--- config.mk ---
export PLATFORM = ihp-sg13g2
export DESIGN_NAME = uart_tx_bus_flat
export DESIGN_NICKNAME = d
export VERILOG_FILES = /design/src/rtl/uart_pkg.sv /design/src/rtl/uart_tx_bus_if.sv /design/src/rtl/uart_fifo.sv /design/src/rtl/uart_tx_bus.sv /design/src/flat_wrapper.sv
export SDC_FILE = /design/constraint.sdc
export NUM_CORES = 1
export LEC_CHECK = 0
export BUFFER_PORTS_ARGS = -buffer_cell sg13g2_buf_1
export CORE_MARGIN = 20
export CORE_UTILIZATION = 38
export CTS_CLUSTER_DIAMETER = 50
export DETAILED_ROUTE_END_ITERATION = 8
export MAX_ROUTING_LAYER = Metal4
export PLACE_DENSITY = 0.65
export SYNTH_ARGS = -nofsm -noshare
export SYNTH_HDL_FRONTEND = slang
export SYNTH_SLANG_ARGS = --single-unit
--- constraint.sdc ---
create_clock -name clk -period 2.2 [get_ports clk]
set_input_delay 0.22 -clock clk [delete_from_list [all_inputs] [get_ports clk]]
set_output_delay 0.22 -clock clk [all_outputs]
set_load 0.005 [all_outputs]
--- src/rtl/uart_pkg.sv ---
// Shared constants and FSM state type for the bus-mapped UART transmitter.
// Build option: UART_PARITY_EN adds an even-parity bit (PARITY state, 11-bit frame).
package uart_pkg;

  localparam logic [4:0] OFF_TXDATA = 5'h00;
  localparam logic [4:0] OFF_STATUS = 5'h08;
  localparam logic [4:0] OFF_CTRL   = 5'h10;

  // Register index as decoded from bus_address[4:3]
  localparam logic [1:0] SEL_TXDATA = OFF_TXDATA[4:3];
  localparam logic [1:0] SEL_STATUS = OFF_STATUS[4:3];
  localparam logic [1:0] SEL_CTRL   = OFF_CTRL[4:3];

  localparam int unsigned STAT_BUSY      = 0;
  localparam int unsigned STAT_FULL      = 1;
  localparam int unsigned STAT_OVERRUN   = 2;
  localparam int unsigned STAT_EMPTY     = 3;
  localparam int unsigned STAT_COUNT_LSB = 8;

  localparam int unsigned CTRL_IRQ_EN = 0;

`ifdef UART_PARITY_EN
  typedef enum logic [2:0] {ST_IDLE, ST_START, ST_DATA, ST_PARITY, ST_STOP} state_t;
  localparam int unsigned FRAME_BITS = 11;
`else
  typedef enum logic [1:0] {ST_IDLE, ST_START, ST_DATA, ST_STOP} state_t;
  localparam int unsigned FRAME_BITS = 10;
`endif

endpackage

--- src/rtl/uart_tx_bus_if.sv ---
// Core data-bus strobes seen by the UART register block.
interface uart_tx_bus_if;

  logic [63:0] bus_address;
  logic [63:0] bus_write_data;
  logic        bus_write_enable;
  logic        bus_read_enable;
  logic [63:0] bus_read_data;

  modport master (
    output bus_address, bus_write_data, bus_write_enable, bus_read_enable,
    input  bus_read_data
  );

  modport slave (
    input  bus_address, bus_write_data, bus_write_enable, bus_read_enable,
    output bus_read_data
  );

endinterface

--- src/rtl/uart_fifo.sv ---
// Synchronous FIFO; pointers carry one extra wrap bit so full/empty need no flag.
module uart_fifo #(
  parameter int unsigned DEPTH = 8,
  parameter int unsigned WIDTH = 8
) (
  input  logic                     clk,
  input  logic                     reset,
  input  logic                     push,
  input  logic                     pop,
  input  logic [WIDTH-1:0]         wdata,
  output logic [WIDTH-1:0]         rdata,
  output logic                     full,
  output logic                     empty,
  output logic [$clog2(DEPTH):0]   count
);

  localparam int unsigned AW = $clog2(DEPTH);
  localparam logic [AW:0] PTR_ONE = 1;
  localparam logic [AW:0] PTR_DEPTH = DEPTH[AW:0];

  logic [WIDTH-1:0] mem [DEPTH];
  logic [AW:0]      wr_ptr;
  logic [AW:0]      rd_ptr;
  logic             push_ok;
  logic             pop_ok;

  always_comb begin
    count   = wr_ptr - rd_ptr;
    full    = (count == PTR_DEPTH);
    empty   = (wr_ptr == rd_ptr);
    // A pop in the same cycle frees the slot, so a push into a full FIFO is still taken
    push_ok = push && (!full || pop);
    pop_ok  = pop && !empty;
    rdata   = mem[rd_ptr[AW-1:0]];
  end

  always_ff @(posedge clk or negedge reset) begin
    if (!reset) begin
      wr_ptr <= '0;
      rd_ptr <= '0;
    end else begin
      if (push_ok) wr_ptr <= wr_ptr + PTR_ONE;
      if (pop_ok)  rd_ptr <= rd_ptr + PTR_ONE;
    end
  end

  always_ff @(posedge clk) begin
    if (push_ok) mem[wr_ptr[AW-1:0]] <= wdata;
  end

endmodule

--- src/rtl/uart_tx_bus.sv ---
// Memory-mapped 8N1 UART transmitter with TX FIFO and drain interrupt.
// Build option: UART_PARITY_EN inserts an even-parity bit before STOP.
module uart_tx_bus
  import uart_pkg::*;
#(
  parameter logic [63:0] BASE_ADDR  = 64'h0000_0000_1000_0000,
  parameter int unsigned CLK_DIV    = 434,
  parameter int unsigned FIFO_DEPTH = 8,
  parameter logic [3:0]  IRQ_CODE   = 4'd1
) (
  input  logic               clk,
  input  logic               reset,
  uart_tx_bus_if.slave       bus,
  output logic               tx,
  output logic [3:0]         irq_vector,
  input  logic               irq_ack
);

  localparam int unsigned CNT_W = (CLK_DIV > 2) ? $clog2(CLK_DIV) : 1;
  localparam int unsigned AW    = $clog2(FIFO_DEPTH);
  localparam logic [CNT_W-1:0] BAUD_LAST = CNT_W'(CLK_DIV - 1);
  localparam logic [CNT_W-1:0] BAUD_ONE  = 1;

  logic             hit;
  logic [1:0]       reg_sel;
  logic             wr_txdata;
  logic             wr_status;
  logic             wr_ctrl;

  logic             push;
  logic             pop;
  logic             full;
  logic             empty;
  logic [AW:0]      count;
  logic [7:0]       fifo_data;

  state_t           state;
  logic [CNT_W-1:0] baud_cnt;
  logic [2:0]       bit_cnt;
  logic [7:0]       shift;
  logic             baud_done;
  logic             frame_done;
`ifdef UART_PARITY_EN
  logic             parity_bit;
`endif

  logic             overrun;
  logic             irq_en;
  logic             pending;
  logic             pending_next;
  logic             sent;
  logic [63:0]      status_word;
  logic [63:0]      read_mux;
  logic             unused_bits;

  assign unused_bits = ^{bus.bus_write_data[63:8], bus.bus_address[2:0]};

  always_comb begin
    hit       = (bus.bus_address[63:5] == BASE_ADDR[63:5]);
    reg_sel   = bus.bus_address[4:3];
    wr_txdata = bus.bus_write_enable && hit && (reg_sel == SEL_TXDATA);
    wr_status = bus.bus_write_enable && hit && (reg_sel == SEL_STATUS);
    wr_ctrl   = bus.bus_write_enable && hit && (reg_sel == SEL_CTRL);
    push      = wr_txdata;
    baud_done  = (baud_cnt == BAUD_LAST);
    frame_done = (state == ST_STOP) && baud_done;
    pop        = !empty && ((state == ST_IDLE) || frame_done);
  end

  uart_fifo #(
    .DEPTH (FIFO_DEPTH),
    .WIDTH (8)
  ) u_fifo (
    .clk   (clk),
    .reset (reset),
    .push  (push),
    .pop   (pop),
    .wdata (bus.bus_write_data[7:0]),
    .rdata (fifo_data),
    .full  (full),
    .empty (empty),
    .count (count)
  );

  // tx is registered alongside the state so each bit starts on the cycle its state is entered
  always_ff @(posedge clk or negedge reset) begin
    if (!reset) begin
      state    <= ST_IDLE;
      tx       <= 1'b1;
      baud_cnt <= '0;
      bit_cnt  <= '0;
      shift    <= '0;
`ifdef UART_PARITY_EN
      parity_bit <= 1'b0;
`endif
    end else begin
      case (state)
        ST_IDLE: begin
          tx       <= 1'b1;
          baud_cnt <= '0;
          if (!empty) begin
            shift   <= fifo_data;
            bit_cnt <= '0;
            tx      <= 1'b0;
            state   <= ST_START;
`ifdef UART_PARITY_EN
            parity_bit <= ^fifo_data;
`endif
          end
        end
        ST_START: begin
          if (baud_done) begin
            baud_cnt <= '0;
            tx       <= shift[0];
            state    <= ST_DATA;
          end else begin
            baud_cnt <= baud_cnt + BAUD_ONE;
          end
        end
        ST_DATA: begin
          if (baud_done) begin
            baud_cnt <= '0;
            if (bit_cnt == 3'd7) begin
`ifdef UART_PARITY_EN
              tx    <= parity_bit;
              state <= ST_PARITY;
`else
              tx    <= 1'b1;
              state <= ST_STOP;
`endif
            end else begin
              bit_cnt <= bit_cnt + 3'd1;
              shift   <= shift >> 1;
              tx      <= shift[1];
            end
          end else begin
            baud_cnt <= baud_cnt + BAUD_ONE;
          end
        end
`ifdef UART_PARITY_EN
        ST_PARITY: begin
          if (baud_done) begin
            baud_cnt <= '0;
            tx       <= 1'b1;
            state    <= ST_STOP;
          end else begin
            baud_cnt <= baud_cnt + BAUD_ONE;
          end
        end
`endif
        ST_STOP: begin
          if (baud_done) begin
            baud_cnt <= '0;
            if (!empty) begin
              shift   <= fifo_data;
              bit_cnt <= '0;
              tx      <= 1'b0;
              state   <= ST_START;
`ifdef UART_PARITY_EN
              parity_bit <= ^fifo_data;
`endif
            end else begin
              tx    <= 1'b1;
              state <= ST_IDLE;
            end
          end else begin
            baud_cnt <= baud_cnt + BAUD_ONE;
          end
        end
        default: begin
          tx       <= 1'b1;
          baud_cnt <= '0;
          state    <= ST_IDLE;
        end
      endcase
    end
  end

  always_comb begin
    pending_next = pending;
    if (frame_done && empty && irq_en && sent) pending_next = 1'b1;
    if (irq_ack && pending)                    pending_next = 1'b0;
    if (wr_ctrl && !bus.bus_write_data[CTRL_IRQ_EN]) pending_next = 1'b0;
  end

  always_comb begin
    status_word                          = '0;
    status_word[STAT_BUSY]               = (state != ST_IDLE);
    status_word[STAT_FULL]               = full;
    status_word[STAT_OVERRUN]            = overrun;
    status_word[STAT_EMPTY]              = empty;
    status_word[STAT_COUNT_LSB +: 8]     = 8'(count);

    read_mux = '0;
    if (hit) begin
      case (reg_sel)
        SEL_STATUS: read_mux = status_word;
        SEL_CTRL:   read_mux[CTRL_IRQ_EN] = irq_en;
        default:    read_mux = '0;
      endcase
    end
  end

  always_ff @(posedge clk or negedge reset) begin
    if (!reset) begin
      overrun           <= 1'b0;
      irq_en            <= 1'b0;
      pending           <= 1'b0;
      sent              <= 1'b0;
      irq_vector        <= '0;
      bus.bus_read_data <= '0;
    end else begin
      if (push && full && !pop) begin
        overrun <= 1'b1;
      end else if (wr_status && bus.bus_write_data[STAT_OVERRUN]) begin
        overrun <= 1'b0;
      end

      if (wr_ctrl) irq_en <= bus.bus_write_data[CTRL_IRQ_EN];

      // "Sent since last ack": only an ack that actually retires a pending request clears it
      if (pop) begin
        sent <= 1'b1;
      end else if (irq_ack && pending) begin
        sent <= 1'b0;
      end

      pending    <= pending_next;
      irq_vector <= pending_next ? IRQ_CODE : '0;

      if (bus.bus_read_enable) bus.bus_read_data <= read_mux;
    end
  end

endmodule

--- src/flat_wrapper.sv ---
// flat-port wrapper written by rule: the top's interface ports become plain ports
module uart_tx_bus_flat import uart_pkg::*;
#(
  parameter logic [63:0] BASE_ADDR  = 64'h0000_0000_1000_0000,
  parameter int unsigned CLK_DIV    = 434,
  parameter int unsigned FIFO_DEPTH = 8,
  parameter logic [3:0]  IRQ_CODE   = 4'd1
)
  (clk, reset, tx, irq_vector, irq_ack, bus_bus_address, bus_bus_write_data, bus_bus_write_enable, bus_bus_read_enable, bus_bus_read_data);
  uart_tx_bus_if bus_i ();
  input  logic clk;
  input  logic reset;
  output logic tx;
  output logic [3:0] irq_vector;
  input  logic irq_ack;
  input wire logic [$bits(bus_i.bus_address)-1:0] bus_bus_address;
  input wire logic [$bits(bus_i.bus_write_data)-1:0] bus_bus_write_data;
  input wire logic [$bits(bus_i.bus_write_enable)-1:0] bus_bus_write_enable;
  input wire logic [$bits(bus_i.bus_read_enable)-1:0] bus_bus_read_enable;
  output wire logic [$bits(bus_i.bus_read_data)-1:0] bus_bus_read_data;
  assign bus_i.bus_address = bus_bus_address;
  assign bus_i.bus_write_data = bus_bus_write_data;
  assign bus_i.bus_write_enable = bus_bus_write_enable;
  assign bus_i.bus_read_enable = bus_bus_read_enable;
  assign bus_bus_read_data = bus_i.bus_read_data;
  uart_tx_bus #(.BASE_ADDR(BASE_ADDR), .CLK_DIV(CLK_DIV), .FIFO_DEPTH(FIFO_DEPTH), .IRQ_CODE(IRQ_CODE)) u_core (.clk(clk), .reset(reset), .bus(bus_i), .tx(tx), .irq_vector(irq_vector), .irq_ack(irq_ack));
endmodule
==> key figures, run 1 <==
Worst setup path
  – Number of cells on the worst reg-to-reg path: 7
  – Flop2flop setup slack: 0.45 ns
  – CP Class: reg2reg
  – Reg-to-reg critical path endpoint: u_core.u_fifo.mem[7][4]
  – Crit-path max FO: 8
  – R2R Path Start: u_core.baud_cnt[4]
  – Critical Path Start: u_core.baud_cnt[4]
  – Worst Path Required: 2.38 ns
  – CP Launch Type: flip-flop
  – Worst setup EP type: flip-flop
  – Signal arrival time at the worst endpoint: 1.93 ns

Clock network
  – Total of hold buffers inserted after clock tree synthesis: 0
  – CTS clk-pin slew, worst paths: 0.03 ns
  – Maximum root-to-sink buffer count: 2
  – Maximum level of the CTS H-tree: 4
  – Number of post-CTS setup repair buffers: 0
  – Number of clock buffers inserted by TritonCTS: 17
  – Clock insertion delay at the later pin of the skew report: 0.30 ns
  – TritonCTS clock tree: built
  – Clock Sinks: 107
  – Clk Tree Root Cell: buf_8
  – Number of cells upsized or downsized after cts: 0

Power and ir drop
  – Static power due to leakage: roughly 1100 nW
  – Worst supply voltage drop on vdd: between 0.006 and 0.007 V
  – Net switching share of the total power: 0.145
  – Power Internal: 3.74 mW
  – Net switching power: approximately 640 µW
  – Part of the power in registers: 0.598
  – PD cells: roughly 350 nW/µm²
  – Clock share of power: 0.378
  – Combinational power share: 0.024

Route
  – Post-route ant nets: 0
  – Post-detailed-route DRC marker count: 0
  – Sum of Metal3 wire segment lengths after detailed routing: about 8900 µm
  – Via count: 4259
  – Average vias per placed instance: 5.97
  – Iteration-0 DRC count of the detailed router: 180
  – Detailed-router iteration count before antenna repair: 4
  – Routed Metal2 length: approximately 11000 µm
  – WL per Instance: 28.9 µm
  – DRT Wirelength: 20600 µm
  – Routed wl Metal4: between 300 and 400 µm

Layout
  – Final nets: between 800 and 900
  – Post-Layout Cell Count: 713
  – Area growth from synthesis to final layout: 13.5%
  – Commonest non-fill, non-tap cells in the layout: 112 x buf_1, 107 x dfrbpq_1, 76 x mux2_1
  – Number of inserted diodes: 0
  – Leading cell type in the layout, fill and taps excluded: buf_1
  – Share of post-route cells with drive strength above 1: 0.0603

Worst hold path
  – Worst Hold Endpoint: u_core.bus.bus_read_data[2]
  – Count of cells along the worst hold path: 2
  – Worst hold-check path type: in2reg
  – Worst Min Path Start: bus_bus_read_enable

Place
  – Half-perimeter wire length after detailed placement: roughly 16000 µm
  – Final weighted congestion of routability-driven global placement: ~0.83
  – Quantity of I/O buffers inserted on ports: 83
  – Number of placed instances with taps included: 691

Yosys
  – Main synth FF type: dfrbpq_1
  – Area fraction in and, or, nand and nor cells after synthesis: 0.147
  – Gate count after technology mapping: 550
  – Share of the synthesized netlist area taken by xor and xnor gates: 0.0333
  – Largest family of logic cells by synthesized area: multiplexers
  – Mux contribution to synthesized area: 0.182
  – Post-synthesis sequential area ratio: 0.481
  – Syn_area_per_cell: roughly 20 µm²
  – Complex-gate fraction of the synthesized area: 0.0436
  – Register bit total from synthesis: ~110
  – Area of the mapped netlist: about 11000 µm²
  – Yosys warns: 1
  – Cell variety after synth: 38

Timing
  – Setup repair after global routing missed its margin: no
  – Final cycle utilization of the critical path: 0.795
  – Crit path time final: around 1.7 ns
  – Final-layout worst hold slack: ~0.11 ns
  – Max-fanout violation count: 1
  – Final setup violation count: 0
  – Final slew viol count: 0
  – Least-Margin Pin Slew: between 0.4 and 0.5 ns
  – Final Hold Viols: 0
  – Fin Clk Skew: between 0.007 and 0.008 ns
  – Setup Total Neg Slack: 0 ns
  – Highest clock rate: 0.572 GHz
  – Tightest slew margin relative to the limit: 0.827

Job
  – Maxcap violations: 0

Die
  – Starting density of the core: 0.388
  – Vertical die dimension: around 210 µm
  – Number of tap cells inserted: 0
  – Area of the core: 28100 µm²
  – Die Area: approximately 44000 µm²
  – Width of the die: ~210 µm
  – I/O pin count: slightly above 200
  – Core Rows: 44

Status
  – Result of the run: finished, violations left
  – Violated checks: max-fanout violations

GRT
  – GRT overflow: 0
  – Number of antenna violations at the first check in global routing: 0
  – Vias in the first global route: 4481
  – First-pass GRT wire length: 31800 µm
  – Combined global-route utilization of all metal layers: 0.0875
  – Largest net degree at the start of global routing: 17
==> synth_stat cells (all sizes together) (2+ instances only) <==
cell type / count / area [µm²]
nand4: 22 / 240
nand2b: 4 / 41.7
a21o: 6 / 76.2
a21oi: 24 / 218
a221oi: 4 / 58.1
buf: 101 / 1080
a22oi: 3 / 32.5
dfrbpq: 107 / 5240
xnor2: 14 / 203
and2: 10 / 90.7
mux4: 16 / 610
nand2: 16 / 116
or3: 3 / 38.1
nor4: 38 / 544
o21ai: 10 / 90.7
and4: 2 / 29.0
nor3: 9 / 88.9
mux2: 76 / 1380
nor2b: 8 / 72.6
inv: 23 / 132
xor2: 11 / 160
nor2: 26 / 189
nand3: 11 / 99.8
==> registers in the layout, summed over array words and instances (netlist names), 2 cells and up <==
signal and flops:
u_core.bus.bus_read_data 8, u_core.shift 8, u_core.baud_cnt 9, u_core.u_fifo.wr_ptr 4, u_core.state 2, u_core.u_fifo.rd_ptr 4, u_core.u_fifo.mem 64, u_core.bit_cnt 3
==> power by group through the flow <==
stage / combinational, mW / sequential (mW) / clock (mW)
3_5_place_dp: 0.0940 / 2.64 / 0
6_report: 0.106 / 2.62 / 1.65
4_1_cts: 0.0945 / 2.61 / 1.68
2_1_floorplan: 0.0660 / 2.64 / 0
3_3_place_gp: 0.0903 / 2.64 / 0
5_1_grt: 0.120 / 2.61 / 1.75
==> stage by stage <==
stage | utilization | worst slack (ns) | instance area, µm² | power, mW
2_1_floorplan | - | 0.766 | 11800 | 2.71
3_3_place_gp | 0.413 | 0.305 | 11600 | 2.73
3_5_place_dp | 0.413 | 0.272 | 11600 | 2.73
4_1_cts | 0.440 | 0.433 | 12400 | 4.39
5_1_grt | 0.440 | 0.319 | 12400 | 4.48
6_report | 0.440 | 0.451 | 12400 | 4.37
==> worst max-delay path: stages, from the launching register on <==
cell	delay (ns)
dfrbpq_1	0.23
nor2b_1	0.15
and4_1	0.24
a221oi_1	0.22
buf_4	0.17
nor4_2	0.16
buf_1	0.24
mux2_1	0.22
==> layer usage <==
metal | GRT usage | vias up | part of all wire
Metal4 | 0.000101 | 0 | 0.015
Metal5 | - | - | 0
Metal3 | 0.0970 | 73 | 0.43
Metal2 | 0.163 | 1993 | 0.55
Metal1 | - | 2193 | -
==> logic make-up after synthesis <==
group / Yosys count
compound gates: 47
other cells: 2
buf+inv: 124
flops: 107
simple gates: 153
xor+xnor: 25
mux: 92
==> worst max-delay path by stage <==
stage	endpoint	slack [ns]
floorplan	u_core.u_fifo.mem[5][0]	0.77
global placement	u_core.u_fifo.mem[0][4]	0.30
detailed placement	u_core.u_fifo.mem[2][1]	0.27
CTS	u_core.u_fifo.mem[7][4]	0.43
global route	u_core.u_fifo.mem[7][2]	0.32
finish	u_core.u_fifo.mem[7][4]	0.45
==> layout make-up <==
| class | instances | area (µm²) |
|---|---|---|
| timing repair buffer | 121 | 900 |
| clock buffer | 17 | 749 |
| fill | 1621 | 15700 |
| inverter | 23 | 132 |
| tie | 123 | 893 |
| clock inverter | 5 | 27.2 |
| multi-input combinational | 317 | 4430 |
| sequential | 107 | 5240 |
No activity file was read; power rests on OpenSTA's default activity.
==> run 2: changes to the inputs <==
--- a/config.mk
+++ b/config.mk
@@ -11,7 +11,7 @@
 export CTS_CLUSTER_DIAMETER = 50
 export DETAILED_ROUTE_END_ITERATION = 8
 export MAX_ROUTING_LAYER = Metal4
-export PLACE_DENSITY = 0.65
+export PLACE_DENSITY = 0.67
 export SYNTH_ARGS = -nofsm -noshare
 export SYNTH_HDL_FRONTEND = slang
 export SYNTH_SLANG_ARGS = --single-unit
==> constraint.sdc (replaced) <==
create_clock -name clk -period 1.5 [get_ports clk]
set_input_delay 0.15 -clock clk [delete_from_list [all_inputs] [get_ports clk]]
set_output_delay 0.15 -clock clk [all_outputs]
set_load 0.005 [all_outputs]
==> run 2 against run 1 <==
Compared with the run above:
- the run still ends with max-fanout violations unresolved
- critical path depth unchanged
- flip-flop and latch count unchanged
- first-iteration DRC count down 16%
- cell count is 4.1% higher
==> key figures, run 2 (synthesis results as in run 1) <==
Worst setup path
  – Number of cells on the worst reg-to-reg path: 7
  – Crit-path cells: xor2_1 > nand4_1 > a221oi_1 > buf_4 > nor4_2 > buf_1 > mux2_1
  – CP delay by family, top: buffers and inverters
  – Worst setup EP type: flip-flop
  – CP max stage delay: 0.23 ns
  – Number of cells on the critical path: 7
  – Crit-path max FO: 8
  – CP Class: reg2reg
  – Master of the slowest instance on the critical path: dfrbpq_1
  – Worst Path Required: approximately 1.7 ns
  – CP Launch Type: flip-flop
  – Buffering stage count on the worst path with inverters included: 2
  – Signal arrival time at the worst endpoint: ~1.6 ns

Timing
  – Final-layout worst hold slack: between 0.03 and 0.04 ns
  – Final cycle utilization of the critical path: 0.958
  – Setup repair after global routing missed its margin: yes
  – Final setup violation count: 0
  – Final Hold Viols: 0
  – Fin Clk Skew: between 0.007 and 0.008 ns
  – Crit path time final: 1.44 ns
  – Tightest slew margin relative to the limit: 0.868
  – Highest clock rate: ~0.7 GHz
  – Setup Total Neg Slack: 0 ns
  – Least-Margin Pin Slew: about 0.33 ns
  – Max-fanout violation count: 1
  – Final slew viol count: 0

Power and ir drop
  – Net switching power: about 940 µW
  – Static power due to leakage: slightly above 1000 nW
  – Clock share of power: 0.378
  – Combinational power share: 0.024
  – Worst supply voltage drop on vdd: a little over 0.007 V
  – Net switching share of the total power: 0.146
  – Power Internal: 5.49 mW
  – PD cells: slightly above 500 nW/µm²
  – Part of the power in registers: 0.597

Place
  – Placed cell area: between 10000 and 15000 µm²
  – Half-perimeter wire length after detailed placement: around 16000 µm
  – Final weighted congestion of routability-driven global placement: ~0.77
  – Quantity of I/O buffers inserted on ports: 83

GRT
  – Number of antenna violations at the first check in global routing: 0
  – Combined global-route utilization of all metal layers: 0.0853
  – Vias in the first global route: approximately 4500
  – Largest net degree at the start of global routing: 17
  – First-pass GRT wire length: slightly above 30000 µm
  – GRT overflow: 0

Route
  – Routed Metal2 length: 11000 µm
  – Via count: 4284
  – Detailed-router iteration count before antenna repair: 4
  – Average vias per placed instance: around 5.8
  – Iteration-0 DRC count of the detailed router: 151
  – Post-detailed-route DRC marker count: 0
  – Post-route ant nets: 0
  – DRT Wirelength: just over 20000 µm
  – Sum of Metal3 wire segment lengths after detailed routing: between 9000 and 10000 µm
  – Routed wl Metal4: between 300 and 400 µm
  – WL per Instance: about 28 µm

Clock network
  – Maximum root-to-sink buffer count: 2
  – Maximum level of the CTS H-tree: 4
  – Clk Tree Root Cell: buf_8
  – TritonCTS clock tree: built
  – CTS clk-pin slew, worst paths: roughly 0.030 ns
  – Clock insertion delay at the later pin of the skew report: about 0.30 ns
  – Number of clock buffers inserted by TritonCTS: 17
  – Clock Sinks: between 100 and 150

Die
  – Core Rows: 44
  – Vertical die dimension: about 210 µm
  – Die Area: ~44000 µm²
  – Width of the die: ~210 µm
  – I/O pin count: just over 200
  – Number of tap cells inserted: 0
  – Starting density of the core: 0.388
  – Area of the core: roughly 28000 µm²

Layout
  – Number of inserted diodes: 0
  – Leading cell type in the layout, fill and taps excluded: buf_1
  – Cell area after layout: 12800 µm²
  – Share of post-route cells with drive strength above 1: 0.0822
  – Total area of multi-input combinational cells: 4450 µm²
  – Flip-flop count of the largest register, all copies and words added: 64
  – Final nets: 872
  – Commonest non-fill, non-tap cells in the layout: 128 x buf_1, 105 x dfrbpq_1, 76 x mux2_1
  – Fill cells: 1629
  – Area growth from synthesis to final layout: 17.3%
  – Register cell area after layout: 5250 µm²

Status
  – Violated checks: max-fanout violations
  – Result of the run: finished, violations left

Worst hold path
  – Worst hold-check path type: in2reg
  – Count of cells along the worst hold path: 2

Job
  – Maxcap violations: 0
run 2: power by group through the flow:
stage	Combinational, mW	Sequential [mW]	Clock [mW]
2_1_floorplan	0.0967	3.87	0
3_3_place_gp	0.138	3.87	0
3_5_place_dp	0.140	3.87	0
4_1_cts	0.140	3.83	2.47
5_1_grt	0.177	3.83	2.57
6_report	0.156	3.84	2.43
run 2: per-layer routing:
metal	share of wire	vias to the layer above	GRT usage
Metal1	-	2250	-
Metal2	0.54	1972	0.154
Metal3	0.44	62	0.0983
Metal4	0.019	0	0
Metal5	0	-	-
run 2: through the flow:
stage	cells	power, mW	utilization	worst slack [ns]
finish	742	6.42	0.455	0.0633
global route	742	6.58	0.455	-0.0179
CTS	738	6.45	0.453	0.00219
detailed placement	716	4.01	0.425	-0.0330
global placement	716	4.01	0.425	-0.0257
floorplan	671	3.97	-	0.136
run 2: worst paths after layout:
path	from	to	slack (ns)
max	u_core.u_fifo.rd_ptr[3]	u_core.u_fifo.mem[7][3]	0.06
min	bus_bus_read_enable	u_core.bus.bus_read_data[2]	0.03
max reg2reg	u_core.u_fifo.rd_ptr[3]	u_core.u_fifo.mem[7][3]	0.06
min in group asynchronous	reset	u_core.bus.bus_read_data[2]	0.14
min reg2reg	u_core.bus.bus_read_data[11]	u_core.bus.bus_read_data[11]	0.28
max in group asynchronous	reset	u_core.shift[2]	0.99
run 2: timing repair:
| item | CTS | global route |
|---|---|---|
| setup buffers | 0 | 4 |
| hold buffers | 0 | 0 |
| endpoints found under the setup margin | 0 | 73 |
| gates resized for setup | 0 | 6 |
run 2: layout make-up:
| class | instances | area share |
|---|---|---|
| Sequential cell | 107 | 0.410 |
| Multi-Input combinational cell | 317 | 0.348 |
| Timing Repair Buffer | 150 | 0.101 |
| Tie cell | 123 | 0.0698 |
| Clock buffer | 17 | 0.0586 |
| Inverter | 23 | 0.0104 |
| Clock inverter | 5 | 0.00213 |
